`src/rtl/keypad_code_pkg.sv`:
```
// Shared definitions for the keypad key-code transmitter.
// Contents: code-bus width, default separator/idle words, FSM state encoding,
// and key2code(), which maps a key index 0..15 to its bus code 1..16.
package keypad_code_pkg;

   localparam int CODE_W = 5;

   localparam logic [CODE_W-1:0] SEP_CODE_DEF  = 5'd21;
   localparam logic [CODE_W-1:0] IDLE_CODE_DEF = 5'd0;

   typedef enum logic [2:0] {
      SCAN,
      DEBNC,
      EMIT_SEP,
      EMIT_KEY,
      WAIT_REL
   } state_t;

   // Codes start at 1 so a key never looks like the idle word (0) and never reaches 21.
   function automatic logic [CODE_W-1:0] key2code(input logic [3:0] k);
      return CODE_W'(k) + CODE_W'(1);
   endfunction

endpackage

```
`src/rtl/keypad_frame_scanner.sv`:
```
// Column scanner and frame decoder for a 4x4 active-low matrix keypad.
// Drives one column low for SCAN_DIV cycles, samples the rows on the last
// dwell cycle, and rotates through columns 0..3. After column 3 it reports
// the frame: exactly one low row bit gives a key index, anything else is NONE.
// Ports:
//   clk, rst     clock, async active-high reset
//   row_in[3:0]  keypad rows, active-low, already synchronised
//   col_out[3:0] column drive, one-cold
//   frame_done   1-cycle pulse when a frame result is valid
//   frame_key    key index row*4+col of the frame (valid when !frame_none)
//   frame_none   frame had zero or several pressed keys
module keypad_frame_scanner #(
   parameter int SCAN_DIV = 1000
) (
   input  logic       clk,
   input  logic       rst,
   input  logic [3:0] row_in,
   output logic [3:0] col_out,
   output logic       frame_done,
   output logic [3:0] frame_key,
   output logic       frame_none
);

   localparam int              DW_W       = $clog2(SCAN_DIV);
   localparam logic [DW_W-1:0] DWELL_LAST = DW_W'(SCAN_DIV - 1);

   logic [DW_W-1:0] dwell_cnt;
   logic [1:0]      col_idx;
   logic [1:0]      low_acc;   // saturating low-bit count for the frame: 0, 1, 2 (= many)
   logic [3:0]      key_acc;

   logic            sample;
   logic [3:0]      col_lows;
   logic [2:0]      col_n;
   logic [1:0]      col_row;
   logic [2:0]      low_sum;
   logic [1:0]      low_next;
   logic [3:0]      key_next;

   assign sample = (dwell_cnt == DWELL_LAST);

   always_comb begin
      col_lows = ~row_in;
      col_n    = '0;
      col_row  = '0;
      for (int r = 0; r < 4; r++) begin
         if (col_lows[r]) begin
            col_n   = col_n + 3'd1;
            col_row = 2'(r);
         end
      end
      low_sum  = {1'b0, low_acc} + col_n;
      low_next = (low_sum >= 3'd2) ? 2'd2 : low_sum[1:0];
      key_next = (col_n == 3'd1) ? {col_row, col_idx} : key_acc;
   end

   always_ff @(posedge clk or posedge rst) begin
      if (rst) begin
         dwell_cnt  <= '0;
         col_idx    <= '0;
         col_out    <= 4'b1110;
         low_acc    <= '0;
         key_acc    <= '0;
         frame_done <= 1'b0;
         frame_key  <= '0;
         frame_none <= 1'b0;
      end else begin
         frame_done <= 1'b0;
         if (sample) begin
            dwell_cnt <= '0;
            col_idx   <= col_idx + 2'd1;
            col_out   <= {col_out[2:0], col_out[3]};
            if (col_idx == 2'd3) begin
               frame_done <= 1'b1;
               frame_none <= (low_next != 2'd1);
               frame_key  <= key_next;
               low_acc    <= '0;
               key_acc    <= '0;
            end else begin
               low_acc <= low_next;
               key_acc <= key_next;
            end
         end else begin
            dwell_cnt <= dwell_cnt + DW_W'(1);
         end
      end
   end

endmodule

```
`src/rtl/keypad_code_tx.sv`:
```
// Keypad key-code transmitter: scans the keypad, debounces presses and sends
// each accepted key to the lock as SEP_CODE, key code, then IDLE_CODE.
// A held key is sent once; release must be seen for DEBOUNCE frames.
// Ports:
//   clk, rst        clock, async active-high reset
//   row_in[3:0]     keypad rows, active-low
//   col_out[3:0]    keypad column drive, one-cold
//   code_out[4:0]   registered code bus to the lock
//   busy            high from acceptance until release is confirmed
//   key_strobe      1-cycle pulse alongside the key code
//
// state    | meaning
// ---------+-------------------------------------------------------------
// SCAN     | idle, waiting for a frame with exactly one key
// DEBNC    | candidate key seen, counting consecutive matching frames
// EMIT_SEP | separator word on the bus
// EMIT_KEY | key code on the bus, strobe high
// WAIT_REL | waiting for DEBOUNCE consecutive empty frames
module keypad_code_tx
   import keypad_code_pkg::*;
#(
   parameter int                SCAN_DIV  = 1000,
   parameter int                DEBOUNCE  = 4,
   parameter logic [CODE_W-1:0] SEP_CODE  = SEP_CODE_DEF,
   parameter logic [CODE_W-1:0] IDLE_CODE = IDLE_CODE_DEF
) (
   input  logic              clk,
   input  logic              rst,
   input  logic [3:0]        row_in,
   output logic [3:0]        col_out,
   output logic [CODE_W-1:0] code_out,
   output logic              busy,
   output logic              key_strobe
);

   localparam int               CNT_W    = $clog2(DEBOUNCE + 1);
   localparam logic [CNT_W-1:0] CNT_LAST = CNT_W'(DEBOUNCE);

   state_t           state;
   logic [CNT_W-1:0] cnt;
   logic [3:0]       cand;

   logic             frame_done;
   logic [3:0]       frame_key;
   logic             frame_none;
   logic             cnt_hit;

   keypad_frame_scanner #(.SCAN_DIV(SCAN_DIV)) u_scanner (
      .clk        (clk),
      .rst        (rst),
      .row_in     (row_in),
      .col_out    (col_out),
      .frame_done (frame_done),
      .frame_key  (frame_key),
      .frame_none (frame_none)
   );

   // The frame being counted now is the one that reaches DEBOUNCE.
   assign cnt_hit = ((cnt + CNT_W'(1)) == CNT_LAST);

   always_ff @(posedge clk or posedge rst) begin
      if (rst) begin
         state      <= SCAN;
         cnt        <= '0;
         cand       <= '0;
         code_out   <= IDLE_CODE;
         busy       <= 1'b0;
         key_strobe <= 1'b0;
      end else begin
         code_out   <= IDLE_CODE;
         key_strobe <= 1'b0;
         case (state)
            SCAN: begin
               if (frame_done && !frame_none) begin
                  cand <= frame_key;
                  if (DEBOUNCE == 1) begin
                     state    <= EMIT_SEP;
                     code_out <= SEP_CODE;
                     busy     <= 1'b1;
                  end else begin
                     state <= DEBNC;
                     cnt   <= CNT_W'(1);
                  end
               end
            end
            DEBNC: begin
               if (frame_done) begin
                  if (!frame_none && frame_key == cand) begin
                     if (cnt_hit) begin
                        state    <= EMIT_SEP;
                        code_out <= SEP_CODE;
                        busy     <= 1'b1;
                     end else begin
                        cnt <= cnt + CNT_W'(1);
                     end
                  end else begin
                     state <= SCAN;
                  end
               end
            end
            EMIT_SEP: begin
               state      <= EMIT_KEY;
               code_out   <= key2code(cand);
               key_strobe <= 1'b1;
            end
            EMIT_KEY: begin
               state <= WAIT_REL;
               cnt   <= '0;
            end
            WAIT_REL: begin
               if (frame_done) begin
                  if (frame_none) begin
                     if (cnt_hit) begin
                        state <= SCAN;
                        busy  <= 1'b0;
                        cnt   <= '0;
                     end else begin
                        cnt <= cnt + CNT_W'(1);
                     end
                  end else begin
                     cnt <= '0;
                  end
               end
            end
            default: begin
               state <= SCAN;
               busy  <= 1'b0;
            end
         endcase
      end
   end

endmodule
```
`config.mk`:
```
export PLATFORM = asap7
export DESIGN_NAME = keypad_code_tx
export DESIGN_NICKNAME = d
export VERILOG_FILES = /design/src/rtl/keypad_code_pkg.sv /design/src/rtl/keypad_frame_scanner.sv /design/src/rtl/keypad_code_tx.sv
export SDC_FILE = /design/constraint.sdc
export NUM_CORES = 1
export LEC_CHECK = 0
export BUFFER_PORTS_ARGS = -buffer_cell BUFx3_ASAP7_75t_R
export CELL_PAD_IN_SITES_DETAIL_PLACEMENT = 1
export CELL_PAD_IN_SITES_GLOBAL_PLACEMENT = 1
export CORE_MARGIN = 2
export CORE_UTILIZATION = 45
export CORNER = TC
export CTS_CLUSTER_DIAMETER = 15
export DETAILED_ROUTE_END_ITERATION = 8
export HOLD_SLACK_MARGIN = 12.0
export PLACE_DENSITY_LB_ADDON = 0.1
export SYNTH_ARGS = -nofsm -noshare
export SYNTH_HDL_FRONTEND = slang
export SYNTH_SLANG_ARGS = --single-unit
export TNS_END_PERCENT = 1
```
`constraint.sdc`:
```
# times in ps, capacitances in fF
create_clock -name clk -period 230 [get_ports clk]
set_input_delay 46 -clock clk [delete_from_list [all_inputs] [get_ports clk]]
set_output_delay 46 -clock clk [all_outputs]
set_load 2 [all_outputs]
```
==> metrics, run 1 <==
Worst setup EP type flop; via count of the first global-routing pass between 2,000 and 3,000; failing checks negative setup slack; drt via density approximately 5.7; Final Setup Violations 37; Die W 12.9 um; CP startpoint kind flop; DR WL/cell between 1.5 and 2 um; fraction of layout instances using a drive strength above 1 41.9%; register bit total from synthesis 45; DRC viols 0; sequential area share after synthesis 48.1%; crit path max fanout 6; die area approximately 170 um^2; initial drt markers 38; final worst-path cycle share 117%; Post-Synthesis Cell Area ~35 um^2; CP Data Required Time approximately 270 ps; Synth Flop Type DFFASRHQNx1; Starting Density between 40% and 50%; TritonCTS clock tree built; clock latency on the worst-skew pair between 50 and 60 ps; CTS sink count 45; Worst Tran Pin Value approximately 71 ps; Final GP Congestion between 0.5 and 0.6; final-report hold violation count 0; fin nets 377; CP arrival 309 ps; DRT Pass-1 Iters 3; Cell variety after synth 36; ys async rst share 100%; H-tree depth 2; RSZ-0062 raised after global routing true; Final WS setup -39.1 ps; Clock Skew 6.82 ps; pin count of the biggest net entering global routing 18; area of the core around 76 um^2; worst min path class primary input to async pin; clock root cell BUFx2; clock tree buffer depth 2; Top Ports 17; GRT overflow 0; VDD IR max around 2.4 mV; Rel. slew slack roughly 78%; Fin Setup TNS -821 ps; Inserted Diodes 0; LEAKAGE 0.0469 uW; status complete, but fails checks; commonest non-fill, non-tap cells in the layout 78 x BUFx3, 45 x DFFASRHQNx1, 45 x TIEHIx1; Synth Area per Inst around 0.15 um^2; row cnt 32; Power Density 5730 nW/um^2; Syn. warnings 1; clk slew on worst S/H paths approximately 44 ps; gate count after technology mapping between 200 and 250; Routed Antenna Nets 0; final wirelength 678 um; crit path time final approximately 270 ps; maxcap violations 0; Vias about 2,500; Final Util between 60% and 70%; WS Path Type flop to flop; Syn-to-layout area delta 35.0%; GR Util All Layers approximately 5.3%; hpwl dp 563 um; reg2reg setup slack -39 ps; PortBufs 16; Fmax around 3700 MHz; global-route wire length before repair 1180 um; Num CTS Buffers 5; Final Max Slew Viols 0; Fill cells roughly 590; commonest non-fill, non-tap cell in the layout BUFx3; die span in y 12.9 um
==> final cells by class <==
cell class	instances	area (um^2)	share of cell area [%]
Sequential cell	45	17.1	35.6
Multi-Input combinational cell	152	16.7	34.9
Timing Repair Buffer	88	8.14	17.0
Tie cell	45	1.97	4.11
Tap cell	64	1.87	3.90
Inverter	34	1.50	3.14
Clock buffer	6	0.437	0.914
Clock inverter	2	0.175	0.366
==> power breakdown <==
| group | switching [uW] | total, uW | internal, uW |
|---|---|---|---|
| logic | 16.5 | 26.1 | 9.58 |
| registers | 0 | 141 | 141 |
| clock network | 76.4 | 108 | 31.2 |
| total | 92.9 | 274 | 182 |
==> worst max-delay path, cell delays in order (launching register included) <==
cell         delay [ps]
DFFASRHQNx1          77
OR3x1                37
OR5x1                53
BUFx3                30
BUFx6f               22
XOR2x2               32
==> routing by layer <==
layer | global-route usage, % | wire (um)
M2 | 10.3 | 259
M3 | 12.3 | 376
M4 | 1.66 | 31
M5 | 1.26 | 10
M6 | 0 | 0
M7 | 0 | 0
==> registers in the layout, summed over array words and instances (netlist names) <==
signal                count
cand                      4
u_scanner.low_acc         2
busy                      1
u_scanner.frame_key       4
key_strobe                1
u_scanner.col_out         4
cnt                       3
u_scanner.dwell_cnt      10
u_scanner.frame_done      1
u_scanner.frame_none      1
code_out                  5
u_scanner.col_idx         2
u_scanner.key_acc         4
state                     3
==> Yosys cell counts (all sizes together), types with 2 or more instances <==
cell type | instances | area share (%)
NOR3 | 2 | 0.90
BUF | 8 | 1.8
OA21 | 15 | 4.3
AND3 | 17 | 4.2
OR3 | 13 | 3.2
AO22 | 2 | 0.82
DFFASRHQN | 45 | 48
OAI21 | 7 | 2.3
OR4 | 2 | 0.58
AND4 | 6 | 1.7
NAND2 | 16 | 3.9
NOR2 | 6 | 1.5
AOI21 | 7 | 2.3
OR2 | 8 | 2.0
INV | 34 | 4.2
XOR2 | 8 | 3.7
AO21 | 10 | 2.5
OAI22 | 2 | 0.82
AOI211 | 3 | 1.5
XNOR2 | 2 | 0.90
AND2 | 12 | 3.0
OR5 | 4 | 1.3
==> cell families after synthesis <==
| group | after synthesis | share of synthesized area [%] |
|---|---|---|
| simple gates | 87 | 22.7 |
| compound gates | 54 | 18.2 |
| flops | 45 | 48.1 |
| buf+inv | 42 | 5.96 |
| xor+xnor | 10 | 4.57 |
| fa+ha+maj | 1 | 0.370 |
| other cells | 1 | 0.123 |
==> path summary, 6_finish.rpt <==
kind / from / end / depth (start not counted)
min: rst / u_scanner.dwell_cnt[4]$_DFF_PP0_ / 4
min in group clk: row_in[1] / u_scanner.frame_key[2]$_DFFE_PP0P_ / 4
max: u_scanner.dwell_cnt[0]$_DFF_PP0_ / u_scanner.col_idx[0]$_DFFE_PP0P_ / 5
min reg2reg: u_scanner.key_acc[0]$_DFFE_PP0P_ / u_scanner.key_acc[0]$_DFFE_PP0P_ / 1
max in group asynchronous: rst / state[0]$_DFFE_PP0P_ / 5
max reg2reg: u_scanner.dwell_cnt[0]$_DFF_PP0_ / u_scanner.col_idx[0]$_DFFE_PP0P_ / 5
==> per-stage QoR <==
step	power [uW]	hold slack [ps]	instance area (um^2)	worst slack (ps)	instances
after floorplan	164	54.5	37.4	-34.5	284
final	274	26.7	47.9	-39.1	436
after global routing	286	24.2	47.9	-47.2	436
after detailed placement	172	57.1	46.1	-33.5	422
after CTS	277	25.6	47.8	-38.1	435
after global placement	172	57.0	46.1	-26.1	422
==> what timing repair did <==
item | CTS | global route
setup endpoints to repair | 38 | 39
setup buffers | 3 | 1
cloned | 0 | 0
gates resized for setup | 11 | 1
hold buffers | 2 | 0
endpoints found under the hold margin | 13 | 0
pin swaps | 24 | 10
Note: power is estimated with default switching activity, not from simulation.
==> run 2: changes to the inputs <==
CORE_UTILIZATION = 49   (was 45)
GPL_ROUTABILITY_DRIVEN = 0   (was not set)
clock period = 290 ps   (was 230 ps; I/O delays follow)
==> run 2 against run 1 <==
Net effect:
- the run now ends clean
- via count decreased by 6.9%
- global-route usage decreased by 0.21 points
- worst hold slack worse by 8.2 ps
- flip-flop and latch count unchanged
- fmax fell by 4.1%
- routed wire length fell by 10%
- count of clock-buffer cells in the layout down 1
- utilization decreased by 1.7 points
- clock skew rose by 0.78 ps
- worst setup slack improved by 49 ps
- critical path depth increased by 1
- largest power group unchanged
==> metrics, run 2 (synthesis gave the netlist of run 1 again) <==
Final Cell Area 41.8 um^2 (was 47.9 um^2); number of hold buffers added after CTS 0 (was 2); Final Max Slew Viols 0 (unchanged); Worst Tran Pin Value 126 ps (was 71.1 ps); initial drt markers 38 (unchanged); VDD IR max 2.28 mV (was 2.40 mV); Syn-to-layout area delta 17.9% (was 35.0%); CP Data Required Time 337 ps (was 270 ps); combinational fraction of design power 8.1% (was 9.5%); Power Internal 140 uW (was 182 uW); worst min path class primary input to async pin (unchanged); via count of the first global-routing pass 2,325 (was 2,623); LEAKAGE 0.0336 uW (was 0.0469 uW); pre-CTS setup slack 9.73 ps (was -33.5 ps); hpwl dp 479 um (was 563 um); maxcap violations 0 (unchanged); clock latency on the worst-skew pair 58 ps (was 57 ps); area of the core 68.2 um^2 (was 76.0 um^2); commonest non-fill, non-tap cells in the layout 45 x DFFASRHQNx1, 45 x TIEHIx1, 33 x INVx1 (was 78 x BUFx3, 45 x DFFASRHQNx1, 45 x TIEHIx1); DR WL/cell 1.63 um (was 1.56 um); GR Util All Layers 5.10% (was 5.31%); reg2reg setup slack 9 ps (was -39 ps); Routed Antenna Nets 0 (unchanged); Vias 2,333 (was 2,506); Final WS setup 9.46 ps (was -39.1 ps); final-report hold violation count 0 (unchanged); TritonCTS clock tree built (unchanged); Worst setup EP type flop (unchanged); Clock Skew 7.59 ps (was 6.82 ps); final wirelength 607 um (was 678 um); fin nets 318 (was 377); WS Path Type flop to flop (unchanged); clock power share 40.4% (was 39.2%); CP Capture Point u_scanner.dwell_cnt[7]$_DFF_PP0_ (was u_scanner.col_idx[0]$_DFFE_PP0P_); clock tree buffer depth 2 (unchanged); status completed (was complete, but fails checks); RSZ-0062 raised after global routing false (was true); Fin Setup TNS 0 ps (was -821 ps); Fmax 3560 MHz (was 3720 MHz); Top Ports 17 (unchanged); row cnt 30 (was 32); reg2reg end u_scanner.dwell_cnt[7]$_DFF_PP0_ (was u_scanner.col_idx[0]$_DFFE_PP0P_); fraction of layout instances using a drive strength above 1 29.1% (was 41.9%); global-route wire length before repair 1060 um (was 1180 um); biggest regs u_scanner.dwell_cnt x10, code_out x5 (unchanged); Net Switching 77.0 uW (was 92.9 uW); Inserted Diodes 0 (unchanged); worst reg2reg startpoint u_scanner.dwell_cnt[0]$_DFF_PP0_ (unchanged); Critical Path Start u_scanner.dwell_cnt[0]$_DFF_PP0_ (unchanged); FF-to-FF path depth 6 (was 5); H-tree depth 2 (unchanged); Starting Density 51.9% (was 46.6%); CTS sink count 45 (unchanged); Reg with most FFs u_scanner.dwell_cnt (unchanged); PortBufs 16 (unchanged); drt via density 6.25 (was 5.75); Num CTS Buffers 5 (unchanged); DRC viols 0 (unchanged); clock root cell BUFx2 (unchanged); die area 156 um^2 (was 166 um^2); Die W 12.5 um (was 12.9 um); sw frac 35.5% (was 33.8%); Reg power frac 51.5% (was 51.3%); max FFs per register 10 (unchanged); clk slew on worst S/H paths 47 ps (was 44 ps); pin count of the biggest net entering global routing 29 (was 18); CP arrival 328 ps (was 309 ps); placed inst area 40.8 um^2 (was 46.1 um^2); Power Density 5190 nW/um^2 (was 5730 nW/um^2); crit path time final 281 ps (was 269 ps); final worst-path cycle share 96.7% (was 117%); CP startpoint kind flop (unchanged); Rel. slew slack 60.6% (was 77.8%); crit path max fanout 4 (was 6); die span in y 12.5 um (was 12.9 um); GRT overflow 0 (unchanged); Final Setup Violations 0 (was 37); DRT Pass-1 Iters 3 (unchanged)
## run 2: how the worst min path moves through the flow
stage | startpoint | endpoint | slack (ps) | depth (start not counted)
after CTS | rst | code_out[1]$_DFF_PP0_ | 20 | 2
after global routing | rst | key_strobe$_DFF_PP0_ | 16 | 2
after detailed placement | u_scanner.key_acc[0]$_DFFE_PP0P_ | u_scanner.key_acc[0]$_DFFE_PP0P_ | 56 | 1
final | rst | code_out[3]$_DFF_PP0_ | 19 | 2
after global placement | u_scanner.dwell_cnt[0]$_DFF_PP0_ | u_scanner.dwell_cnt[0]$_DFF_PP0_ | 56 | 0
after floorplan | u_scanner.dwell_cnt[0]$_DFF_PP0_ | u_scanner.dwell_cnt[0]$_DFF_PP0_ | 55 | 0
## run 2: timing repair
| item | 4_1_cts | 5_1_grt |
|---|---|---|
| endpoints found under the hold margin | 0 | 0 |
| setup buffers | 2 | 1 |
| resized for setup | 0 | 3 |
| endpoints found under the setup margin | 1 | 2 |
| pin swaps | 0 | 1 |
| gates cloned | 0 | 0 |
## run 2: cell type report
| class | count | area [um^2] |
|---|---|---|
| fill | 520 | 26.4 |
| tap | 60 | 1.75 |
| inverter | 34 | 1.50 |
| clock buffer | 5 | 0.365 |
| clock inverter | 3 | 0.262 |
| sequential | 45 | 17.1 |
| tie | 45 | 1.97 |
| timing repair buffer | 29 | 2.65 |
| multi-input combinational | 152 | 16.2 |
## run 2: critical path, stage by stage (launching register included)
cell and delay (ps):
DFFASRHQNx1 79, BUFx3 28, OR4x1 41, OR2x2 32, OR3x1 34, XOR2x2 36, AND2x2 19
## run 2: per-stage QoR
stage / power, uW / hold slack, ps / utilization, % / std cells
3_3_place_gp: 133 / 56.0 / 59.9 / 362
4_1_cts: 218 / 19.6 / 61.0 / 372
6_report: 217 / 18.6 / 61.2 / 373
3_5_place_dp: 134 / 56.4 / 59.9 / 362
2_1_floorplan: 130 / 54.5 / - / 284
5_1_grt: 225 / 16.4 / 61.2 / 373
## run 2: layer usage
layer  up-vias  global-route usage (%)  wire length [um]
M7           -                       0                 0
M5           0                    1.19                11
M4          10                    2.15                51
M3          66                    11.0               318
M2        1344                    10.3               225
M6           0                       0                 0
M1         913                       -                 -
## run 2: power groups by stage
stage | sequential (uW) | clock, uW | combinational [uW]
6_report | 112 | 87.6 | 17.5
5_1_grt | 112 | 94.8 | 18.9
4_1_cts | 112 | 88.8 | 17.4
3_5_place_dp | 116 | 0 | 17.4
3_3_place_gp | 116 | 0 | 17.2
2_1_floorplan | 116 | 0 | 13.6
